$ cat config.mk
export PLATFORM = ihp-sg13g2
export DESIGN_NAME = sample_serializer
export DESIGN_NICKNAME = d
export VERILOG_FILES = /design/src/rtl/sample_serializer.sv
export SDC_FILE = /design/constraint.sdc
export NUM_CORES = 1
export LEC_CHECK = 0
export BUFFER_PORTS_ARGS = -buffer_cell sg13g2_buf_2
export CORE_AREA = 20 20 144 147
export DETAILED_ROUTE_END_ITERATION = 10
export DIE_AREA = 0 0 164 167
export HOLD_SLACK_MARGIN = 0.08
export PLACE_DENSITY = 0.88
export SYNTH_ARGS = -nofsm -noshare
export SYNTH_HDL_FRONTEND = slang
export SYNTH_SLANG_ARGS = --single-unit
export TNS_END_PERCENT = 30
$ cat constraint.sdc
create_clock -name clk -period 1.1 [get_ports clk]
set_input_delay 0.055 -clock clk [delete_from_list [all_inputs] [get_ports clk]]
set_output_delay 0.055 -clock clk [all_outputs]
set_load 0.05 [all_outputs]
$ cat src/rtl/sample_serializer.sv
// sample_serializer: captures a parallel frame of signed samples and streams
// them out one per beat over a valid/ready handshake, C0 first.
module sample_serializer #(
   parameter int unsigned SAMPLE_COUNT = 8,
   parameter int unsigned DATA_W       = 8
) (
   input  logic                     clk,
   input  logic                     rst,
   input  logic                     load,
   input  logic signed [DATA_W-1:0] C0,
   input  logic signed [DATA_W-1:0] C1,
   input  logic signed [DATA_W-1:0] C2,
   input  logic signed [DATA_W-1:0] C3,
   input  logic signed [DATA_W-1:0] C4,
   input  logic signed [DATA_W-1:0] C5,
   input  logic signed [DATA_W-1:0] C6,
   input  logic signed [DATA_W-1:0] C7,
   output logic                     load_ready,
   output logic signed [DATA_W-1:0] out_data,
   output logic                     out_valid,
   input  logic                     out_ready,
   output logic [2:0]               out_idx,
   output logic                     out_last,
   output logic [7:0]               frame_cnt
);

   localparam int unsigned  BUF_DEPTH = 8;
   localparam int unsigned  IDX_W     = 3;
   localparam int unsigned  CNT_W     = 8;
   localparam logic [IDX_W-1:0] LAST_IDX = IDX_W'(SAMPLE_COUNT - 1);

   localparam logic [0:0] S_IDLE = 1'b0;
   localparam logic [0:0] S_SEND = 1'b1;

   logic [0:0]              state_q, state_d;
   logic [IDX_W-1:0]        idx_q, idx_d;
   logic [CNT_W-1:0]        cnt_q, cnt_d;
   logic signed [DATA_W-1:0] buf_q [BUF_DEPTH];
   logic signed [DATA_W-1:0] buf_d [BUF_DEPTH];

   logic beat_c;
   logic last_beat_c;
   logic accept_c;

   // Handshake decode: a beat completes on valid & ready; a load is taken
   // whenever the frame buffer is free at this edge.
   always_comb begin
      beat_c      = (state_q == S_SEND) && out_ready;
      last_beat_c = beat_c && (idx_q == LAST_IDX);
      load_ready  = (state_q == S_IDLE) || last_beat_c;
      accept_c    = load && load_ready;
   end

   // Next-state logic: capture on accept, advance on beat, wrap on last beat.
   always_comb begin
      state_d = state_q;
      idx_d   = idx_q;
      cnt_d   = cnt_q;
      buf_d   = buf_q;
      case (state_q)
         S_IDLE: begin
            if (accept_c) begin
               state_d = S_SEND;
               idx_d   = '0;
            end
         end
         S_SEND: begin
            if (last_beat_c) begin
               cnt_d   = cnt_q + CNT_W'(1);
               idx_d   = '0;
               state_d = load ? S_SEND : S_IDLE;
            end else if (beat_c) begin
               idx_d = idx_q + IDX_W'(1);
            end
         end
         default: begin
            state_d = S_IDLE;
            idx_d   = '0;
         end
      endcase
      if (accept_c) begin
         buf_d[0] = C0;
         buf_d[1] = C1;
         buf_d[2] = C2;
         buf_d[3] = C3;
         buf_d[4] = C4;
         buf_d[5] = C5;
         buf_d[6] = C6;
         buf_d[7] = C7;
      end
   end

   // State registers with synchronous active-low reset taking priority.
   always_ff @(posedge clk) begin
      if (!rst) begin
         state_q <= S_IDLE;
         idx_q   <= '0;
         cnt_q   <= '0;
         for (int i = 0; i < BUF_DEPTH; i++) buf_q[i] <= '0;
      end else begin
         state_q <= state_d;
         idx_q   <= idx_d;
         cnt_q   <= cnt_d;
         for (int i = 0; i < BUF_DEPTH; i++) buf_q[i] <= buf_d[i];
      end
   end

   // Output views of the registered state.
   always_comb begin
      out_valid = (state_q == S_SEND);
      out_idx   = idx_q;
      out_last  = out_valid && (idx_q == LAST_IDX);
      out_data  = buf_q[idx_q];
      frame_cnt = cnt_q;
   end

endmodule

== Yosys cells after proc, flatten, opt, wreduce, memory -nomap -nowiden ==
Cells that the tools add are included.

* Mux-type cells: 11
* Shifts and indexed selects: 0
* Add/subtract/negate cells: 2
* Equal/unequal tests: 3
* Reductions and logical operators: 7
* Multipliers: 0
* Div/mod/pow operators: 0
* Magnitude comparators: 1
* Bitwise gates (word level): 2

{| class="wikitable"
|+ Operators by type and width
! cell !! number
|-
| 8-bit binary-select mux with 3-bit select || 1
|-
| 8-bit two-way mux || 2
|-
| 3-bit two-way mux || 3
|-
| 8-bit by 1-bit adder with 8-bit output, second input constant || 1
|-
| 3-bit case mux with 2 select lines || 1
|-
| 4-bit greater-or-equal comparator, second input constant || 1
|-
| 1-bit logical AND || 4
|-
| 3-bit NOT with 4-bit output || 1
|-
| 2-bit AND reduction || 2
|-
| 3-bit by 1-bit adder with 3-bit output, second input constant || 1
|-
| 3-bit == test, second input constant || 1
|-
| 1-bit two-way mux || 3
|-
| 3-bit by 1-bit != test with 1-bit output, second input constant || 1
|-
| 2-bit != test, second input constant || 1
|-
| 1-bit case mux with 2 select lines || 1
|-
| 1-bit logical OR || 1
|-
| 1-bit NOT || 1
|}

* Bits in latches: 0
* Output and inout port bits: 22
* Word-level logic and storage cells: 37
* ROM bits: 0
* Memory bits (writable): 0
* Memories kept: 0
* Bits in registers: 76

== Longest topological paths before layout ==
Gate-level depths: netlist of the first run.

* Depth after elaboration: 6
* Depth in mapped cells: 8
* Depth with buffers taken out: 4

== Worst setup path after synthesis of the first run ==
Ideal clock, no wire load.

* Path kind: reg-to-reg
* Start point: register idx_q[0] (netlist: out_idx[0])
* End point: register buf_q[0] (netlist name)
* Setup time: 0.132 ns
* Clock period less this slack: 1.282 ns
* Data required time: 0.968 ns
* Path slack: -0.182 ns
* Cell stages (with the launch flop): 9
* Arrival: 1.149 ns
* Path buffers: 4
* Path through: dfrbpq_1 > buf_8 > nand4_1 > buf_4 > a21oi_2 > buf_16 > buf_16 > nand2b_1 > a21oi_2

* Longest elaborated chain between the ends: 4

{| class="wikitable"
|+ RTL lines
! what !! line !! RTL
|-
| start: declaration || 36 || <nowiki>logic [IDX_W-1:0] idx_q, idx_d;</nowiki>
|-
| start signal: assignment || 102 || <nowiki>idx_q <= idx_d;</nowiki>
|-
| 3-bit == test || 49 || <nowiki>last_beat_c = beat_c && (idx_q == LAST_IDX);</nowiki>
|-
| 1-bit logical AND || 49 ||
|-
| 1-bit logical OR || 50 || <nowiki>load_ready = (state_q == S_IDLE) || last_beat_c;</nowiki>
|-
| 1-bit logical AND || 51 || <nowiki>accept_c = load && load_ready;</nowiki>
|-
| end: declaration || 38 || <nowiki>logic signed [DATA_W-1:0] buf_q [BUF_DEPTH];</nowiki>
|}

No other way between the ends.
A chain may end at the register's enable or synchronous reset.

== Worst setup path after layout of the first run ==
* Start point: register idx_q[2] (netlist: out_idx[2])
* End point: output port out_data[1]

* Longest elaborated chain between the ends: 4

{| class="wikitable"
|+ RTL lines
! what !! line !! RTL
|-
| 3-bit NOT with 4-bit output (implied by the code) || 113 || <nowiki>out_data = buf_q[idx_q];</nowiki>
|-
| 8-bit binary-select mux with 3-bit select || 113 ||
|-
| 8-bit two-way mux (implied by the code) (2 in series) || 113 ||
|-
| end: declaration || 19 || <nowiki>output logic signed [DATA_W-1:0] out_data,</nowiki>
|}

No other way between the ends. The select of a mux whose other input is x is not followed.

==> reports/results.ini, run 1 <==
[placed_design]
place_congestion = 0.512
dp_hpwl_um = 11900
place_inst = 569
portBuffers = 89
pre_cts_ws_ps = -199

[run_status]
violations = fanout limit, setup timing
run_status = complete, but fails checks

[synth]
synth_area_leader_cell = dfrbpq_1
avgSynthCellArea_sq_um = 20.4
ys_warn_count = 1
synth_top_area_share_pct = 48.6
yosysSeqAreaShare_pct = 48.6
ys_types = 27
synthCells = 376
synth_area_leaders = dfrbpq_1, mux4_1, nand2b_1, a21oi_2, buf_16
ys_seq_elements = 76
syn_area_sq_um = 7660

[hold_path]
hp-class = in2reg
hp-start = C7[7]

[drt]
top_layer_used = Metal4
dr.pass1.iters = 4
totalWireLength_um = 20200
postRouteAntennaNets = 0
wl_metal3_um = 7500
drcViolationCount = 0
wl_metal2_um = 11300
drt_iter0_drc = 376
wl_metal4_um = 1470
routedWlPerCell_um = 30.0
routed_via_density = 5.71
vias = 3853

[grt]
overflow = 0
grt_max_degree = 17
antenna_found_initial = 0
grt_pass1_wl_um = 26600
first_global_vias = 3801
gr-usage-all-layers_pct = 8.76

[worst_setup_path]
cpMostUsedCell = buf_8
r2r_start = out_idx[2]
startpoint_type = register
path_class = reg2out
critical_path.endpoint_type = output pin
cp_top_family = multiplexers
cpPeakStageDelay_ps = 270
crit_chain = buf_8 > mux4_1 > mux2_2 > buf_8
worst_ep_arrival_time_ps = 1270
path_max_fanout = 7
required_ps = 1040
crit_start = out_idx[2]
path_buf_inv = 2
cpMaxStageDelayCell = mux4_1

[sta]
setup_slack_ps = -229
post-route-period-util_pct = 121
holdWs_ps = 263
max_freq_mhz = 753
rsz0062_at_grt = true
slew_viol_final = 0
max_slew_margin_pct = 83.2
setup_viol_count_final = 77
fin_skew_ps = 7.12
tightest_slew_ps = 422
drv_fanout = 1
hold_viol_final = 0
fin_crit_ps = 1330

[pwr]
power.density_nw_per_um2 = 610
cellLeakagePower_nw = 347
irDropWorstVdd_mv = 17.4

[finish]
layout_common_cells = buf_2, tiehi, dfrbpq_1
drive_gt1_share_pct = 39.3
areaGrowthSynthToFinish_pct = 49.9
layout.nets = 731
n_antenna_cell = 0
final_common_cell = buf_2
fin_util_pct = 76.7
finalNonFillerCells = 675

[floorplan]
row_count = 32
start_util_pct = 51.2
tap_cells = 0
die_h_um = 167
pin_count = 90
design.core.area_sq_um = 15000
dieArea_sq_um = 27400
die_w_um = 164

[clock_tree]
clkLatencyLatePin_ps = 340
clock-sinks = 76
cts-buffers-inserted = 17
cts_tree = done
htree_levels = 4
clk_pin_slew_worst_paths_ps = 40
cts-root-buf = buf_4
cts_buffer_depth = 2

[flow_run]
maxCapViolCount = 0

==> worst reg2reg max path, stage delays in order (launching register included) <==
cell      delay, ps
dfrbpq_2        240
nand4_1         160
buf_2           130
a21oi_2          90
buf_8           130
buf_16          100
buf_16           80
buf_16           70
nand2b_1         70
a21oi_1          70
==> routing by layer <==
metal | global-route usage, % | vias to the layer above
Metal4 | 0.892 | 0
Metal5 | 0 | -
Metal3 | 12.1 | 177
Metal2 | 23.2 | 1808
Metal1 | - | 1868
==> worst paths after layout <==
path | slack, ps | cells past startpoint | end
max | -230 | 4 | out_data[1]
min | 260 | 4 | buf_q[7]
max reg2reg | -170 | 9 | buf_q[34]
min reg2reg | 310 | 2 | buf_q[35]
==> synth_stat cells <==
cell type,count
nand4_1,3
buf_4,1
buf_16,11
nand3_1,1
nand2_2,40
nor3_1,3
nor2b_1,2
nand2b_1,64
inv_1,7
buf_8,4
buf_2,1
tiehi,1
nor2_1,11
mux2_1,8
nor4_1,2
nand3b_1,2
dfrbpq_1,76
mux4_1,16
buf_1,12
nand2_1,28
o21ai_1,3
xor2_1,1
a21oi_1,34
and4_1,1
and3_1,1
xnor2_1,7
a21oi_2,36
==> what timing repair did <==
item / 4_1_cts / 5_1_grt
setup buffers: 4 / 5
gates resized for setup: 56 / 62
hold buffers: 67 / 0
pin swaps: 7 / 30
endpoints found under the hold margin: 68 / 0
setup endpoints to repair: 50 / 78
==> report_power, final <==
part           internal (mW)  switching (mW)
logic                  0.588           0.419
clock network           1.21           0.839
registers               3.89          0.0594
==> area by class of cell <==
class,count,area (sq um)
Sequential cell,76,3730
Fill cell,527,3490
Multi-Input combinational cell,263,3370
Timing Repair Buffer,222,3300
Tie cell,76,552
Clock buffer,27,464
Inverter,7,39.9
Clock inverter,4,21.8
==> kinds of logic (layout without fill, tap and decap cells) <==
group           after synthesis  in the layout  synth area share, %
other cells                   1             76               0.0947
flops                        76             76                 48.6
mux                          24             24                 9.85
simple gates                158            158                 19.1
compound gates               73             73                 11.2
xor+xnor                      8              8                 1.52
buf+inv                      36            260                 9.69
==> metrics by stage <==
step,power (mW),instance area [sq um],setup TNS [ps]
detailed placement,4.59,8920,-1660
global route,7.22,11500,-11770
global placement,4.57,8910,0
finish,7.01,11500,-7350
CTS,6.79,10900,-1840
floorplan,4.45,8210,-5130
==> registers in the layout (all words and copies together) (netlist names) <==
name       flops
out_idx        3
frame_cnt      8
out_valid      1
buf_q         64
Power figures use the tool's default switching activity.
==> run 2, diff against run 1 <==
Settings changed: CELL_PAD_IN_SITES_DETAIL_PLACEMENT set to 2, CELL_PAD_IN_SITES_GLOBAL_PLACEMENT set to 2, CORE_AREA 20 20 144 147 to 20 20 169 172, DIE_AREA 0 0 164 167 to 0 0 189 192, PLACE_DENSITY 0.88 to 0.87.
==> reports/results.ini, run 2 (synthesis gave the netlist of run 1 again) <==
[run_status]
run_status = complete, but fails checks
violations = fanout limit, setup timing

[floorplan]
tap_cells = 0
row_count = 39
dieArea_sq_um = 36300
die_w_um = 189
start_util_pct = 34.9
pin_count = 90
die_h_um = 192
design.core.area_sq_um = 21900

[worst_setup_path]
startpoint_type = register
worstReg2RegEnd = buf_q[34]
r2r_start = out_idx[2]
required_ps = 1270
path_max_fanout = 8
critical_path.endpoint_type = register
worst_ep_arrival_time_ps = 1470
r2r_setup_slack_ps = -200
path_class = reg2reg
reg2reg_depth = 9

[clock_tree]
cts_tree = done
cts-root-buf = buf_8
cts_buffer_depth = 2
clock-sinks = 76
clk_pin_slew_worst_paths_ps = 30
htree_levels = 4
cts-buffers-inserted = 17
clkLatencyLatePin_ps = 300

[drt]
dr.pass1.iters = 4
vias = 3926
wl_metal2_um = 15600
routedWlPerCell_um = 38.6
drt_iter0_drc = 227
postRouteAntennaNets = 0
drcViolationCount = 0
wl_metal4_um = 795
wl_metal3_um = 9750
routed_via_density = 5.79
totalWireLength_um = 26200

[finish]
layout.nets = 733
layout_common_cells = buf_2, tiehi, dfrbpq_1
largest_reg_flops = 64
drive_gt1_share_pct = 40.3
areaGrowthSynthToFinish_pct = 57.2
n_antenna_cell = 0
final_common_cell = buf_2
final_cell_area_sq_um = 12000
regMostFlops = buf_q

[pwr]
power.density_nw_per_um2 = 701
irDropWorstVdd_mv = 18.9
cellLeakagePower_nw = 735

[grt]
grt_max_degree = 17
overflow = 0
antenna_found_initial = 0
grt_pass1_wl_um = 33700
gr-usage-all-layers_pct = 8.57
first_global_vias = 4125

[placed_design]
dp_hpwl_um = 14100
pre_cts_ws_ps = -33.0
portBuffers = 89
place_area_sq_um = 9050
place_congestion = 0.506

[sta]
hold_viol_final = 0
fin_crit_ps = 1300
setup_slack_ps = -204
rsz0062_at_grt = true
tightest_slew_ps = 238
holdWs_ps = 109
slew_viol_final = 0
post-route-period-util_pct = 119
max_slew_margin_pct = 90.5
drv_fanout = 1
fin_setup_tns_ps = -9750
setup_viol_count_final = 77
fin_skew_ps = 5.79
max_freq_mhz = 767

[hold_path]
hp-start = out_ready
holdPathEnd = out_idx[0]
hp-class = in2reg
holdPathStages = 4

[flow_run]
maxCapViolCount = 0

run 2: cell count changes in the layout (fill, tap and decap cells not counted), moves of 6 or more:
cell / delta
buf_1: -6
nand2b_1: -7
buf_16: +18
nand2b_2: +7
buf_8: -8
run 2: how the worst max path moves through the flow:
stage	startpoint	endpoint	slack, ps
detailed placement	out_idx[2]	buf_q[7]	-30
global route	out_idx[2]	buf_q[34]	-280
floorplan	out_idx[0]	buf_q[0]	-80
CTS	out_idx[2]	out_data[4]	-180
global placement	out_idx[2]	buf_q[7]	40
finish	out_idx[2]	buf_q[34]	-200
run 2: timing repair:
action | CTS | global route
setup endpoints to repair | 60 | 81
hold endpoints to repair | 67 | 0
resized for setup | 42 | 71
pin swaps | 2 | 42
setup buffers | 3 | 13
hold buffers | 67 | 0
run 2: cell type report:
type / instances / area [sq um]
multi-input combinational: 263 / 3370
timing repair buffer: 224 / 3500
sequential: 76 / 3730
clock buffer: 28 / 829
fill: 1239 / 9890
clock inverter: 4 / 21.8
tie: 76 / 552
inverter: 7 / 39.9
run 2: through the flow:
step / power [mW] / util (%) / std cells
after floorplan: 4.45 / - / 451
after global placement: 4.62 / 41.3 / 563
after detailed placement: 4.65 / 41.3 / 563
after CTS: 8.16 / 51.5 / 665
after global routing: 8.65 / 54.9 / 678
final: 8.45 / 54.9 / 678
run 2: worst max-delay path, stage by stage, from the launching register on:
cell and delay (ps):
dfrbpq_2 200, buf_1 80, nand4_1 110, buf_2 110
a21oi_2 130, buf_8 150, buf_16 100, buf_16 70
nand2b_1 90, a21oi_1 100
run 2: routing by layer:
layer	global-route usage, %	vias to the layer above	part of all wire [%]
Metal1	-	1860	-
Metal2	24.3	1975	60
Metal3	11.5	91	37
Metal4	0.0873	0	3.0
Metal5	0	-	0
run 2: report_power, final:
group	internal [mW]	switching, mW
clock	2.30	1.11
sequential	3.90	0.0677
combinational	0.616	0.462
total	6.81	1.64
==> run 3, diff against run 2 <==
Settings changed: CORE_AREA 20 20 169 172 to 20 20 167 170, CTS_BUF_LIST set to sg13g2_buf_4, DIE_AREA 0 0 189 192 to 0 0 187 190, PLACE_DENSITY 0.87 to 0.89.
==> reports/results.ini, run 3 (synthesis gave the netlist of run 1 again) <==
[run_status]
run_status = complete, but fails checks
violations = fanout limit, setup timing

[sta]
rsz0062_at_grt = true
fin_crit_ps = 1250
post-route-period-util_pct = 113
fin_skew_ps = 10.5
max_freq_mhz = 803
holdWs_ps = 117
setup_viol_count_final = 73
slew_viol_final = 0
setup_slack_ps = -145
tightest_slew_ps = 309
drv_fanout = 1
hold_viol_final = 0
fin_setup_tns_ps = -3350
max_slew_margin_pct = 87.7

[grt]
grt_pass1_wl_um = 29900
antenna_found_initial = 0
gr-usage-all-layers_pct = 7.68
overflow = 0
first_global_vias = 3962
grt_max_degree = 17

[placed_design]
dp_hpwl_um = 14200
pre_cts_ws_ps = -18.6
portBuffers = 89
place_congestion = 0.503
place_inst = 563

[worst_setup_path]
path_buf_inv = 2
crit_chain = buf_16 > mux4_1 > mux2_1 > buf_4
crit_cells = 4
critical_path.endpoint_type = output pin
cp_top_family = multiplexers
crit_start = out_idx[2]
cpMaxStageDelayCell = mux4_1
path_class = reg2out
r2r_setup_slack_ps = -90
required_ps = 1040
startpoint_type = register
worst_ep_arrival_time_ps = 1190
cpPeakStageDelay_ps = 270
reg2reg_depth = 8
worstSetupEndpoint = out_data[5]
r2r_start = out_idx[2]
worstReg2RegEnd = buf_q[18]
path_max_fanout = 8

[floorplan]
pin_count = 90
design.core.area_sq_um = 21000
dieArea_sq_um = 35500
row_count = 38
die_w_um = 187
tap_cells = 0
start_util_pct = 36.4
die_h_um = 190

[drt]
drcViolationCount = 0
vias = 3705
wl_metal2_um = 14000
postRouteAntennaNets = 0
routed_via_density = 5.54
totalWireLength_um = 22600
dr.pass1.iters = 4
wl_metal4_um = 711
wl_metal3_um = 7940
top_layer_used = Metal4
routedWlPerCell_um = 33.9
drt_iter0_drc = 205

[finish]
final-seq-area_sq_um = 3730
n_antenna_cell = 0
areaGrowthSynthToFinish_pct = 47.7
largest_reg_flops = 64
final_common_cell = buf_2
multi_input_area_sq_um = 3340
finalNonFillerCells = 669
drive_gt1_share_pct = 38.9
layout.nets = 724
fin_util_pct = 53.8
regMostFlops = buf_q
fillCellCount = 1230
layout_common_cells = buf_2, tiehi, dfrbpq_1

[hold_path]
hp-class = in2reg

[clock_tree]
cts_tree = done
clk_pin_slew_worst_paths_ps = 50
cts_buffer_depth = 2
htree_levels = 4
cts-buffers-inserted = 17
clock-sinks = 76
cts-root-buf = buf_4
clkLatencyLatePin_ps = 300

[pwr]
irDropWorstVdd_mv = 9.90
power.density_nw_per_um2 = 561
cellLeakagePower_nw = 699

[flow_run]
maxCapViolCount = 0

run 3: stage by stage:
stage / total power, mW / cell area, sq um
6_report: 6.34 / 11300
5_1_grt: 6.53 / 11300
4_1_cts: 6.11 / 10600
3_5_place_dp: 4.64 / 8990
3_3_place_gp: 4.61 / 8990
2_1_floorplan: 4.45 / 8210
run 3: worst min-delay path by stage:
stage / start / endpoint / slack [ps] / cells past startpoint
6_report: out_ready / out_idx[2] / 120 / 4
5_1_grt: out_ready / out_idx[2] / 110 / 4
4_1_cts: out_ready / out_idx[1] / 100 / 4
3_5_place_dp: C0[7] / buf_q[63] / 230 / 3
3_3_place_gp: C2[1] / buf_q[41] / 220 / 3
2_1_floorplan: C6[7] / buf_q[15] / 150 / 2
run 3: timing repair:
| item | 4_1_cts | 5_1_grt |
|---|---|---|
| pin swaps | 1 | 38 |
| setup buffers | 0 | 6 |
| setup endpoints to repair | 21 | 75 |
| hold buffers | 68 | 0 |
| endpoints found under the hold margin | 68 | 0 |
| gates resized for setup | 35 | 60 |
run 3: per-layer routing:
metal   vias up  GRT usage (%)
Metal1     1851              -
Metal2     1797           21.5
Metal3       57           10.1
Metal4        0          0.236
Metal5        -              0
run 3: power breakdown:
| part | internal [mW] | switching [mW] |
|---|---|---|
| Combinational | 0.588 | 0.432 |
| Sequential | 3.88 | 0.0610 |
| Clock | 0.606 | 0.775 |
| Total | 5.07 | 1.27 |
run 3: tightest hold or removal path, stage by stage:
cell and delay, ps:
buf_2 80, and3_1 120, nand3b_1 60, a21oi_1 60
run 3: final cells by class:
class	instances	area share (%)
tie	76	4.87
clock inverter	15	0.721
inverter	7	0.353
sequential	76	33.0
multi-input combinational	263	29.5
clock buffer	17	2.18
timing repair buffer	215	29.4
